`src/rtl/ast_pkg.sv`:
```
// Shared definitions for the Avalon-ST symbol packer and the streaming FIFO wrapper.
// Holds the framing FSM state type, the default symbol and beat sizes, and a helper that
// turns the final symbol's slot index into the beat's empty count.
package ast_pkg;

  typedef enum logic {
    AST_IDLE   = 1'b0,
    AST_IN_PKT = 1'b1
  } ast_state_e;

  localparam int unsigned AST_DATABITS_PER_SYMBOL = 8;
  localparam int unsigned AST_SYMBOLS_PER_BEAT    = 4;

  // Unused low-order symbols in a beat whose last valid symbol sits in slot cnt.
  function automatic int unsigned ast_empty_count(input int unsigned cnt,
                                                  input int unsigned symbols_per_beat);
    return symbols_per_beat - 1 - cnt;
  endfunction

endpackage

```
`src/rtl/ast_out_reg.sv`:
```
// Registered valid/ready output stage with ready latency 0.
// Holds its payload stable while out_valid_o && !out_ready_i. When out_ready_i is high the
// current word is dropped, and a new word may be loaded on the same edge.
// Ports:
//   clk_i, rst_i      clock, asynchronous active-low reset
//   load_valid_i      a new word is presented for loading
//   load_data_i       word to load
//   in_ready_o        stage can accept a word this cycle
//   out_valid_o       registered word is valid
//   out_data_o        registered word
//   out_ready_i       downstream takes the word this cycle
module ast_out_reg #(
  parameter int unsigned Width = 8
) (
  input  logic             clk_i,
  input  logic             rst_i,
  input  logic             load_valid_i,
  input  logic [Width-1:0] load_data_i,
  output logic             in_ready_o,
  output logic             out_valid_o,
  output logic [Width-1:0] out_data_o,
  input  logic             out_ready_i
);

  logic             valid_q;
  logic [Width-1:0] data_q;

  assign in_ready_o  = !valid_q || out_ready_i;
  assign out_valid_o = valid_q;
  assign out_data_o  = data_q;

  always_ff @(posedge clk_i or negedge rst_i) begin
    if (!rst_i) begin
      valid_q <= 1'b0;
      data_q  <= '0;
    end else if (load_valid_i && in_ready_o) begin
      valid_q <= 1'b1;
      data_q  <= load_data_i;
    end else if (out_ready_i) begin
      valid_q <= 1'b0;
    end
  end

endmodule

```
`src/rtl/ast_symbol_packer.sv`:
```
// Avalon-ST width adapter: packs one symbol per cycle into beats of SYMBOLS_PER_BEAT symbols
// (first symbol in the MSBs) with packet framing. Short final beats are zero-padded and
// report their unused symbol count on src_empty_o. err_o pulses for one cycle on a symbol
// received outside a packet (dropped) or a sop received inside a packet (partial beat
// discarded, new packet started).
// Optional build macro AST_PACKER_STATS_EN adds saturating counters pkt_cnt_o (eop beats
// taken downstream) and err_cnt_o (err_o pulses).
// Ports:
//   clk_i, rst_i                                 clock, asynchronous active-low reset
//   snk_data_i/valid_i/sop_i/eop_i, snk_ready_o  symbol input
//   src_data_o/valid_o/sop_o/eop_o/empty_o       beat output, src_ready_i downstream ready
//   err_o                                        framing error pulse
module ast_symbol_packer
  import ast_pkg::*;
#(
  parameter int unsigned DATABITS_PER_SYMBOL = AST_DATABITS_PER_SYMBOL,
  parameter int unsigned SYMBOLS_PER_BEAT    = AST_SYMBOLS_PER_BEAT,
  parameter int unsigned EMPTY_W             = $clog2(SYMBOLS_PER_BEAT)
) (
  input  logic                                          clk_i,
  input  logic                                          rst_i,
  input  logic [DATABITS_PER_SYMBOL-1:0]                snk_data_i,
  input  logic                                          snk_valid_i,
  input  logic                                          snk_sop_i,
  input  logic                                          snk_eop_i,
  output logic                                          snk_ready_o,
  output logic [SYMBOLS_PER_BEAT*DATABITS_PER_SYMBOL-1:0] src_data_o,
  output logic                                          src_valid_o,
  output logic                                          src_sop_o,
  output logic                                          src_eop_o,
  output logic [EMPTY_W-1:0]                            src_empty_o,
  input  logic                                          src_ready_i,
  output logic                                          err_o
`ifdef AST_PACKER_STATS_EN
  ,
  output logic [15:0]                                   pkt_cnt_o,
  output logic [15:0]                                   err_cnt_o
`endif
);

  localparam int unsigned DataW = SYMBOLS_PER_BEAT * DATABITS_PER_SYMBOL;
  localparam int unsigned CntW  = EMPTY_W;
  localparam int unsigned PayW  = DataW + 2 + EMPTY_W;

  ast_state_e         state_q, state_d;
  logic [CntW-1:0]    cnt_q, cnt_d;
  logic [DataW-1:0]   acc_q, acc_d;
  logic               sop_beat_q, sop_beat_d;
  logic               err_q, err_d;

  logic               accept, restart, bad_start, take, complete;
  logic [CntW-1:0]    eff_cnt;
  logic [DataW-1:0]   acc_new;
  logic               beat_sop;
  logic [EMPTY_W-1:0] beat_empty;
  logic [PayW-1:0]    load_data, out_data;

  assign accept    = snk_valid_i && snk_ready_o;
  assign restart   = (state_q == AST_IN_PKT) && snk_sop_i;
  assign bad_start = (state_q == AST_IDLE) && !snk_sop_i;
  assign take      = accept && !bad_start;
  // A sop inside a packet abandons the partial beat and restarts at slot 0.
  assign eff_cnt   = restart ? '0 : cnt_q;
  assign complete  = take && ((eff_cnt == CntW'(SYMBOLS_PER_BEAT - 1)) || snk_eop_i);
  assign beat_sop  = (eff_cnt == '0) ? snk_sop_i : sop_beat_q;
  assign beat_empty = snk_eop_i ?
                      EMPTY_W'(ast_empty_count(32'(eff_cnt), SYMBOLS_PER_BEAT)) : '0;

  // Slot 0 clears the other slots so padding in a short beat is always zero.
  always_comb begin
    acc_new = (eff_cnt == '0) ? '0 : acc_q;
    for (int i = 0; i < int'(SYMBOLS_PER_BEAT); i++) begin
      if (eff_cnt == CntW'(i)) begin
        acc_new[DataW-1-i*DATABITS_PER_SYMBOL -: DATABITS_PER_SYMBOL] = snk_data_i;
      end
    end
  end

  always_comb begin
    state_d    = state_q;
    cnt_d      = cnt_q;
    acc_d      = acc_q;
    sop_beat_d = sop_beat_q;
    err_d      = accept && (bad_start || restart);
    if (take) begin
      acc_d   = acc_new;
      cnt_d   = complete ? '0 : eff_cnt + 1'b1;
      state_d = snk_eop_i ? AST_IDLE : AST_IN_PKT;
      if (eff_cnt == '0) begin
        sop_beat_d = snk_sop_i;
      end
    end
  end

  always_ff @(posedge clk_i or negedge rst_i) begin
    if (!rst_i) begin
      state_q    <= AST_IDLE;
      cnt_q      <= '0;
      acc_q      <= '0;
      sop_beat_q <= 1'b0;
      err_q      <= 1'b0;
    end else begin
      state_q    <= state_d;
      cnt_q      <= cnt_d;
      acc_q      <= acc_d;
      sop_beat_q <= sop_beat_d;
      err_q      <= err_d;
    end
  end

  assign load_data = {acc_new, beat_sop, snk_eop_i, beat_empty};

  ast_out_reg #(
    .Width (PayW)
  ) u_out_reg (
    .clk_i        (clk_i),
    .rst_i        (rst_i),
    .load_valid_i (complete),
    .load_data_i  (load_data),
    .in_ready_o   (snk_ready_o),
    .out_valid_o  (src_valid_o),
    .out_data_o   (out_data),
    .out_ready_i  (src_ready_i)
  );

  assign {src_data_o, src_sop_o, src_eop_o, src_empty_o} = out_data;
  assign err_o = err_q;

`ifdef AST_PACKER_STATS_EN
  logic [15:0] pkt_cnt_q, err_cnt_q;

  always_ff @(posedge clk_i or negedge rst_i) begin
    if (!rst_i) begin
      pkt_cnt_q <= '0;
      err_cnt_q <= '0;
    end else begin
      if (src_valid_o && src_ready_i && src_eop_o && (pkt_cnt_q != 16'hFFFF)) begin
        pkt_cnt_q <= pkt_cnt_q + 16'd1;
      end
      if (err_q && (err_cnt_q != 16'hFFFF)) begin
        err_cnt_q <= err_cnt_q + 16'd1;
      end
    end
  end

  assign pkt_cnt_o = pkt_cnt_q;
  assign err_cnt_o = err_cnt_q;
`else
  // Statistics counters are not built.
`endif

endmodule
```
`config.mk`:
```
export PLATFORM = ihp-sg13g2
export DESIGN_NAME = ast_symbol_packer
export DESIGN_NICKNAME = d
export VERILOG_FILES = /design/src/rtl/ast_pkg.sv /design/src/rtl/ast_out_reg.sv /design/src/rtl/ast_symbol_packer.sv
export SDC_FILE = /design/constraint.sdc
export NUM_CORES = 1
export LEC_CHECK = 0
export BUFFER_PORTS_ARGS = -buffer_cell sg13g2_buf_2
export CORE_MARGIN = 18
export CORE_UTILIZATION = 53
export CTS_BUF_LIST = sg13g2_buf_4
export CTS_CLUSTER_SIZE = 6
export DETAILED_ROUTE_END_ITERATION = 6
export GPL_TIMING_DRIVEN = 0
export PLACE_DENSITY = 0.87
export SLEW_MARGIN = 20
export SYNTH_ARGS = -nofsm -noshare
export SYNTH_HDL_FRONTEND = slang
export SYNTH_SLANG_ARGS = --single-unit
```
`constraint.sdc`:
```
create_clock -name clk_i -period 1.4 [get_ports clk_i]
set_input_delay 0.14 -clock clk_i [delete_from_list [all_inputs] [get_ports clk_i]]
set_output_delay 0.14 -clock clk_i [all_outputs]
set_load 0.03 [all_outputs]
```
# --- After elaboration in Yosys (flattened, before gate mapping) ---
# Cells that the tools add are included.
totals:
  reg_bits: 74
  out_inout_bits: 39
  wordCells: 40
op_classes:
  add_sub_neg: 2
  n_eq_ne: 3
  mux: 12
  bitwise_logic: 1
  reduce_logical: 15
ops:
  columns: ["cell", "count"]
  rows:
  - ["$mux W32", 1]
  - ["$mux W8", 4]
  - ["$logic_and A1 B1 Y1", 7]
  - ["$mux W2", 3]
  - ["$eq A2 B2 Y1 const B", 2]
  - ["$mux W1", 4]
  - ["$logic_not A1 Y1", 3]
  - ["$logic_or A1 B1 Y1", 3]
  - ["$add A2 B1 Y2 const B", 1]
  - ["$eq A2 B1 Y1 const B", 1]
  - ["$logic_not A2 Y1", 1]
  - ["$reduce_bool A2 Y1", 1]
  - ["$sub A2 B2 Y2 const A", 1]
  - ["$not A1 Y1", 1]

# --- Longest topological paths before layout ---
# Gate-level depths: netlist of the first run.
logic_depth:
  word_depth: 7
  ltp_mapped: 6

# --- Modules after synthesis ---
# A second synthesis of the first run with hierarchy kept.
unflattened:
  hier_cells: 319
  hier_area_um2: 6525.8
by_module_without_submodules:
  columns: ["mod", "n_inst", "cells_each", "area_each_um2", "seq_area_each_um2"]
  rows:
  - ["ast_symbol_packer", 1, 239, 3855.0, 1812.6]
  - ["ast_out_reg", 1, 80, 2670.8, 1812.6]

# --- Least setup slack after synthesis of the first run ---
# No wires, ideal clock.
synth_path:
  kind: "register to register"
  startpoint: "register u_out_reg.valid_q, in the netlist u_out_reg.out_valid_o"
  endpoint: "register u_out_reg.data_q[15], in the netlist u_out_reg.out_data_o[15]"
  setup_ps: 122
  t_arrival_ps: 1040
  t_required_ps: 1278
  slack_ps: 237
  stages_incl_launch_ff: 7
  n_path_buf: 2
  cell_sequence: "dfrbpq_1 -> nand2b_2 -> nand3_1 -> buf_2 -> nor2_2 -> buf_8 -> mux2_1"
synth_via:
  elab_chain_cells: 6
synth_lines:
  columns: ["element", "line_no", "text"]
  rows:
  - ["start, declared", "ast_out_reg.sv:25", "logic valid_q;"]
  - ["start signal, assigned", "ast_out_reg.sv:34", "valid_q <= 1'b0;"]
  - ["start signal, assigned", "ast_out_reg.sv:37", "valid_q <= 1'b1;"]
  - ["start signal, assigned", "ast_out_reg.sv:40", "valid_q <= 1'b0;"]
  - ["$logic_not A1 Y1 *", "ast_out_reg.sv:28", "assign in_ready_o = !valid_q || out_ready_i;"]
  - ["$logic_or A1 B1 Y1 *", "ast_out_reg.sv:28", null]
  - ["via snk_ready_o", "ast_symbol_packer.sv:26", "output logic snk_ready_o,"]
  - ["$logic_and A1 B1 Y1", "ast_symbol_packer.sv:58", "assign accept = snk_valid_i && snk_ready_o;"]
  - ["$logic_and A1 B1 Y1", "ast_symbol_packer.sv:61", "assign take = accept && !bad_start;"]
  - ["$logic_and A1 B1 Y1", "ast_symbol_packer.sv:64", "assign complete = take && ((eff_cnt == CntW'(SYMBOLS_PER_BEAT - 1)) || snk_eop_i);"]
  - ["$logic_and A1 B1 Y1 *", "ast_out_reg.sv:36", "end else if (load_valid_i && in_ready_o) begin"]
  - ["end signal, assigned", "ast_out_reg.sv:38", "data_q <= load_data_i;"]
  - ["end, declared", "ast_out_reg.sv:26", "logic [Width-1:0] data_q;"]
# Mark *: on every way through the listed nets, which the timed path passes. The rest lies on a longest branch.
# A chain may end at the register's enable or synchronous reset.

# --- Worst setup path in the final report of the first run ---
layout_path:
  startpoint: "register cnt_q[1]"
  endpoint: "register u_out_reg.data_q[23], in the netlist u_out_reg.out_data_o[23]"
layout_via:
  elab_chain_cells: 5
  elab_cells_between_ends: 9
layout_lines:
  columns: ["element", "line_no", "text"]
  rows:
  - ["start, declared", "ast_symbol_packer.sv:46", "logic [CntW-1:0] cnt_q, cnt_d;"]
  - ["start signal, assigned", "ast_symbol_packer.sv:104", "cnt_q <= cnt_d;"]
  - ["$mux W2 *", "ast_symbol_packer.sv:63", "assign eff_cnt = restart ? '0 : cnt_q;"]
  - ["$eq A2 B2 Y1", "ast_symbol_packer.sv:64", null]
  - ["$logic_or A1 B1 Y1", "ast_symbol_packer.sv:64", null]
  - ["$logic_and A1 B1 Y1", "ast_symbol_packer.sv:64", null]
  - ["$logic_and A1 B1 Y1", "ast_out_reg.sv:36", null]
# Mark *: on every way between the ends. The rest lies on a longest branch, timed or not.

==> results of run 1 <==
## stage by stage
stage | hold slack (ns) | std cells
2_1_floorplan | 0.2217 | 322
3_3_place_gp | 0.2783 | 373
3_5_place_dp | 0.2847 | 405
4_1_cts | 0.01726 | 431
5_1_grt | 0.003009 | 432
6_report | 0.02810 | 432
## worst min path at each step
stage / start / end / slack, ns / cells after the start
global route: snk_valid_i / err_o / 0.003 / 3
CTS: snk_valid_i / err_o / 0.02 / 3
finish: snk_valid_i / err_o / 0.03 / 3
floorplan: snk_valid_i / err_o / 0.22 / 2
detailed placement: u_out_reg.out_data_o[0] / u_out_reg.out_data_o[0] / 0.28 / 2
global placement: u_out_reg.out_data_o[1] / u_out_reg.out_data_o[1] / 0.28 / 2
## synth_stat cells
cell / count / area, µm²
nor2_2: 2 / 21.77
nand2_1: 27 / 196.0
nand2b_2: 1 / 14.52
inv_1: 12 / 65.32
buf_1: 14 / 101.6
a22oi_1: 24 / 260.4
o21ai_1: 57 / 517.1
and2_2: 1 / 10.89
buf_8: 3 / 70.76
a21oi_1: 6 / 54.43
nand3_1: 2 / 18.14
or2_1: 2 / 18.14
mux2_1: 51 / 925.3
and2_1: 10 / 90.72
nor3_1: 2 / 18.14
nand2_2: 1 / 10.89
dfrbpq_1: 74 / 3625
nor4_1: 1 / 10.89
a21oi_2: 1 / 14.52
buf_2: 6 / 54.43
and4_1: 1 / 14.52
and3_1: 1 / 12.70
nor2b_1: 1 / 9.072
nor2_1: 22 / 159.7
## worst min-delay path, cell delays in order
cell,delay (ns)
buf_2,0.07
nand2_1,0.04
a21oi_1,0.03
## per-layer routing
layer / up-vias / share of wire
Metal5: - / 0.00071
Metal4: 2 / 0.072
Metal3: 159 / 0.41
Metal2: 1371 / 0.52
Metal1: 1404 / -
## power breakdown
group | internal [W] | switching, W
Combinational | 0.000800 | 0.00105
Clock | 0.000454 | 0.000484
Sequential | 0.00376 | 0.000233
Total | 0.00501 | 0.00177
## registers in the layout, indices dropped and copies added (netlist names)
name                   count
state_q                    1
err_o                      1
acc_q                     32
u_out_reg.out_data_o      36
u_out_reg.out_valid_o      1
sop_beat_q                 1
cnt_q                      2
## kinds of logic (layout without fill, tap and decap cells)
| kind of cell | Yosys count | after routing | synth area share |
|---|---|---|---|
| AOI/OAI and AO/OA | 88 | 88 | 0.1345 |
| DFF | 74 | 74 | 0.5759 |
| and+or+nand+nor | 74 | 74 | 0.09627 |
| muxes | 51 | 51 | 0.1470 |
| buffers and inverters | 35 | 145 | 0.04640 |
## layout by cell type, fill, tap and decap left out
cell type / count
nor2_2: 5
nor3_1: 2
and2_1: 10
inv_1: 18
nand3_1: 2
nor2_1: 19
nand2_1: 27
a21oi_2: 1
buf_4: 19
buf_8: 4
and2_2: 1
mux2_1: 51
a21oi_1: 6
and4_1: 1
and3_1: 1
or2_1: 2
nor2b_1: 1
nor4_1: 1
o21ai_1: 57
nand2_2: 1
a22oi_1: 24
buf_2: 66
buf_1: 38
dfrbpq_1: 74
nand2b_2: 1
## what timing repair did
action | CTS | global route
endpoints found under the hold margin | 0 | 0
gates resized for setup | 7 | 9
pin swaps | 2 | 1
cloned | 0 | 0
setup buffers | 3 | 1
setup endpoints to repair | 32 | 33
## cell type report
| type | count | share of cell area |
|---|---|---|
| Buffer | 23 | 0.03107 |
| Inverter | 12 | 0.008878 |
| Multi-Input combinational cell | 213 | 0.3248 |
| Clock inverter | 6 | 0.004439 |
| Clock buffer | 17 | 0.03354 |
| Sequential cell | 74 | 0.4927 |
| Timing Repair Buffer | 87 | 0.1046 |
==> impl_metrics.yaml, run 1 <==
outcome:
  status: "complete, but fails checks"
  violations: "max-fanout violations"
critical_path:
  crit_path_start: "cnt_q[1]"
  critical_path.top_delay_family: "buffers and inverters"
  cp_num_buf_inv: 6
  endpoint: "u_out_reg.out_data_o[23]"
  startpoint_type: "register"
  ff2ff_path_depth: 9
  worstReg2RegStart: "cnt_q[1]"
  worstPathRequired_ns: 1.57
  worst-path-max-fanout: 8
  critical_path_arrival_ns: 1.50
  worstPathCellList: "buf_2 -> buf_2 -> buf_2 -> buf_2 -> buf_2 -> buf_4 -> a22oi_1 -> nor2_1 -> mux2_1"
  reg2reg_to: "u_out_reg.out_data_o[23]"
  path_class: "register to register"
  cp_common_cell: "buf_2"
  cp-end-kind: "register"
  cp.depth: 9
  reg2reg_slack_ns: 0.07
  slowest_delay_ns: 0.20
  crit_path_top_delay_cell: "dfrbpq_1"
timing:
  fmax_mhz: 750.1
  drv_fanout: 1
  tightest_slew_ns: 0.3211
  fin_skew_ns: 0.008149
  setup_violations: 0
  rsz0062_at_grt: "false"
  finalCritPeriodShare: 0.9522
  hold_viol_final: 0
  worst_slack_ns: 0.06692
  setup_tns_ns: 0
  slew_headroom: 0.8720
  timing.final.crit_period_ns: 1.333
  drv_slew: 0
logic_synthesis:
  yosys_warnings: 1
  synth.avg_cell_area_um2: 19.55
  synth_area_um2: 6296
  ys_seq_elements: 74
  seq_area_frac_synth: 0.5759
  postSynthCellCount: 322
  syn-num-nets: 336
  ys_types: 24
die:
  die_y_um: 145.0
  die-area_um2: 21020
  row_count: 28
  fp.dieW_um: 145.0
  tap_cells: 0
  core_area_um2: 11480
  pin_count: 53
  initial_core_util: 0.5484
route:
  dr_wl_metal3_um: 5151
  firstDrtPassIters: 4
  drt_iter0_markers: 222
  remaining_drc_errors: 0
  vias: 2936
  route.detailed.wl_per_inst_um: 29.21
  detail-route-antenna-nets: 0
  metal4WireLength_um: 904
  viasPerCell: 6.796
  wl_um: 12620
  metal2_length_um: 6554
global_route:
  antenna_found_initial: 0
  metal2_usage: 0.2301
  grt_use_total: 0.08456
  gr-total-overflow: 0
  grt_pass1_wl_um: 19930
  metal3_usage: 0.1190
  grt_max_degree: 17
  grt_pass1_vias: 2920
  globalRoutemetal4Util: 0.003940
  grt-busiest-layer: "Metal2"
finish:
  diodes: 0
  multi_input_area_um2: 2390
  seq_area_um2: 3625
  fillCellCount: 538
  nets: 442
  area_delta_synth_final_pct: 16.86
  fin_util: 0.6408
  final_cell_area_um2: 7357
  drive_above_1_share: 0.2269
clock_network:
  cts.reportedPaths.clkPinSlew_ns: 0.04
  worst_skew_pair.late_latency_ns: 0.29
  tritoncts: "built"
  cts_buffer_depth: 2
  hold_buffers: 0
  cts.sinks: 74
  numCtsBuffers: 17
  cts-root-buf: "buf_4"
  h-tree-depth: 4
placed_design:
  hpwl_um: 9638
  io_buffers: 51
  dpl_cell_area_um2: 6991
  dp_slack_ns: -0.2270
  place_congestion: 0.4740
pwr:
  finalPower_w: 0.006780
  peakVddDrop_v: 0.008660
  p_leak_nw: 307.6
  power.density_nw_per_um2: 921.5
min_path:
  min_path_type: "input pin to register"
run:
  max_cap_violations: 0
Power figures use the tool's default switching activity.
==> inputs of run 2 (changes only) <==
Settings changed: RECOVER_POWER set to 50, SKIP_LAST_GASP set to 1.
==> impl_metrics.yaml, run 2 (synthesis gave the netlist of run 1 again) <==
clock_network:
  cts-root-buf: "buf_4"
  cts_buffer_depth: 2
  numCtsBuffers: 17
  cts.sinks: 74
  cts.reportedPaths.clkPinSlew_ns: 0.04
  worst_skew_pair.late_latency_ns: 0.29
  tritoncts: "built"
  h-tree-depth: 4
timing:
  slew_headroom: 0.8706
  rsz0062_at_grt: "false"
  hold_ws_ns: 0.02935
  tightest_slew_ns: 0.3244
  setup_violations: 0
  worst_slack_ns: 0.06982
  fmax_mhz: 751.8
  drv_slew: 0
  finalCritPeriodShare: 0.9501
  fin_skew_ns: 0.006953
  setup_tns_ns: 0
  timing.final.crit_period_ns: 1.330
  hold_viol_final: 0
  drv_fanout: 1
die:
  initial_core_util: 0.5484
  die-area_um2: 21020
  die_y_um: 145.0
  pin_count: 53
  tap_cells: 0
  core_area_um2: 11480
  fp.dieW_um: 145.0
  row_count: 28
placed_design:
  dp_slack_ns: -0.2270
  place_congestion: 0.4740
  hpwl_um: 9638
  io_buffers: 51
outcome:
  violations: "max-fanout violations"
  status: "complete, but fails checks"
critical_path:
  cp-end-kind: "register"
  cp_common_cell: "buf_2"
  startpoint_type: "register"
  worstPathRequired_ns: 1.57
  worstPathCellList: "buf_2 -> buf_2 -> buf_2 -> buf_2 -> buf_2 -> buf_4 -> a22oi_1 -> nor2_1 -> mux2_1"
  path_class: "register to register"
  worst-path-max-fanout: 8
  critical_path.top_delay_family: "buffers and inverters"
  slowest_delay_ns: 0.20
  crit_path_top_delay_cell: "dfrbpq_1"
  reg2reg_slack_ns: 0.07
  critical_path_arrival_ns: 1.50
  cp_num_buf_inv: 6
finish:
  area_delta_synth_final_pct: 15.73
  nets: 442
  final_cell_mix: "74 x dfrbpq_1, 72 x buf_1, 57 x o21ai_1"
  layout_commonest_cell: "dfrbpq_1"
  diodes: 0
  drive_above_1_share: 0.1435
  largest_register_ffs: 36
route:
  metal2_length_um: 6502
  wl_um: 12610
  vias: 2941
  dr_wl_metal3_um: 5093
  metal4WireLength_um: 986
  detail-route-antenna-nets: 0
  remaining_drc_errors: 0
  route.detailed.wl_per_inst_um: 29.18
  drt_iter0_markers: 235
  firstDrtPassIters: 4
  viasPerCell: 6.808
global_route:
  antenna_found_initial: 0
  grt-busiest-layer: "Metal2"
  grt_use_total: 0.08461
  grt_pass1_wl_um: 19930
  gr-total-overflow: 0
  metal2_usage: 0.2303
  globalRoutemetal4Util: 0.003940
  grt_max_degree: 17
  metal3_usage: 0.1190
  grt_pass1_vias: 2920
min_path:
  min_path_type: "input pin to register"
run:
  max_cap_violations: 0
pwr:
  power.density_nw_per_um2: 919.0
  p_leak_nw: 307.9
  peakVddDrop_v: 0.008865
  finalPower_w: 0.006697
run 2: cell types whose count changed in the layout (fill, tap and decap cells not counted):
cell / change
buf_1: +34
buf_2: -34
nand2b_1: +1
nand2b_2: -1
nor2_1: +1
nor2_2: -1
run 2: routing by layer:
metal / vias up / share of wire
Metal4: 2 / 0.078
Metal1: 1405 / -
Metal5: - / 0.0017
Metal3: 156 / 0.40
Metal2: 1378 / 0.52
run 2: timing repair:
| item | in CTS | in global routing |
|---|---|---|
| hold buffers | 0 | 0 |
| pin swaps | 2 | 1 |
| setup buffers | 3 | 1 |
| endpoints found under the setup margin | 32 | 36 |
| resized for setup | 6 | 9 |
run 2: worst paths after layout:
kind / from / to / depth (start not counted)
setup / recovery: cnt_q[1] / u_out_reg.out_data_o[23] / 9
hold / removal: snk_valid_i / err_o / 3
max in group asynchronous: rst_i / u_out_reg.out_data_o[28] / 5
setup reg to reg: cnt_q[1] / u_out_reg.out_data_o[23] / 9
hold reg to reg: u_out_reg.out_data_o[8] / u_out_reg.out_data_o[8] / 2
min in group asynchronous: rst_i / u_out_reg.out_data_o[11] / 2
run 2: power breakdown:
| group | internal (W) | switching, W |
|---|---|---|
| clock | 0.000454 | 0.000480 |
| combinational | 0.000733 | 0.00104 |
| sequential | 0.00376 | 0.000229 |
run 2: per-stage QoR:
stage,cell area (µm²),instances,utilization
2_1_floorplan,6296,322,-
3_3_place_gp,6759,373,0.5887
3_5_place_dp,6991,405,0.6089
4_1_cts,7319,431,0.6375
5_1_grt,7287,432,0.6346
6_report,7287,432,0.6346
run 2: worst reg2reg max path, delay by kind of cell, from the launching register on:
family | cells | stage delay [ns]
multiplexers | 1 | 0.12
flip-flops | 1 | 0.20
AND/OR/NAND/NOR | 1 | 0.11
AO/OA/AOI/OAI | 1 | 0.07
buffers and inverters | 6 | 0.70
run 2: final cells by class:
| cell class | count | area (µm²) |
|---|---|---|
| Fill cell | 552 | 4195 |
| Sequential cell | 74 | 3625 |
| Multi-Input combinational cell | 213 | 2380 |
| Timing Repair Buffer | 87 | 707.6 |
| Clock buffer | 17 | 246.8 |
| Buffer | 23 | 228.6 |
| Inverter | 12 | 65.32 |
| Clock inverter | 6 | 32.66 |
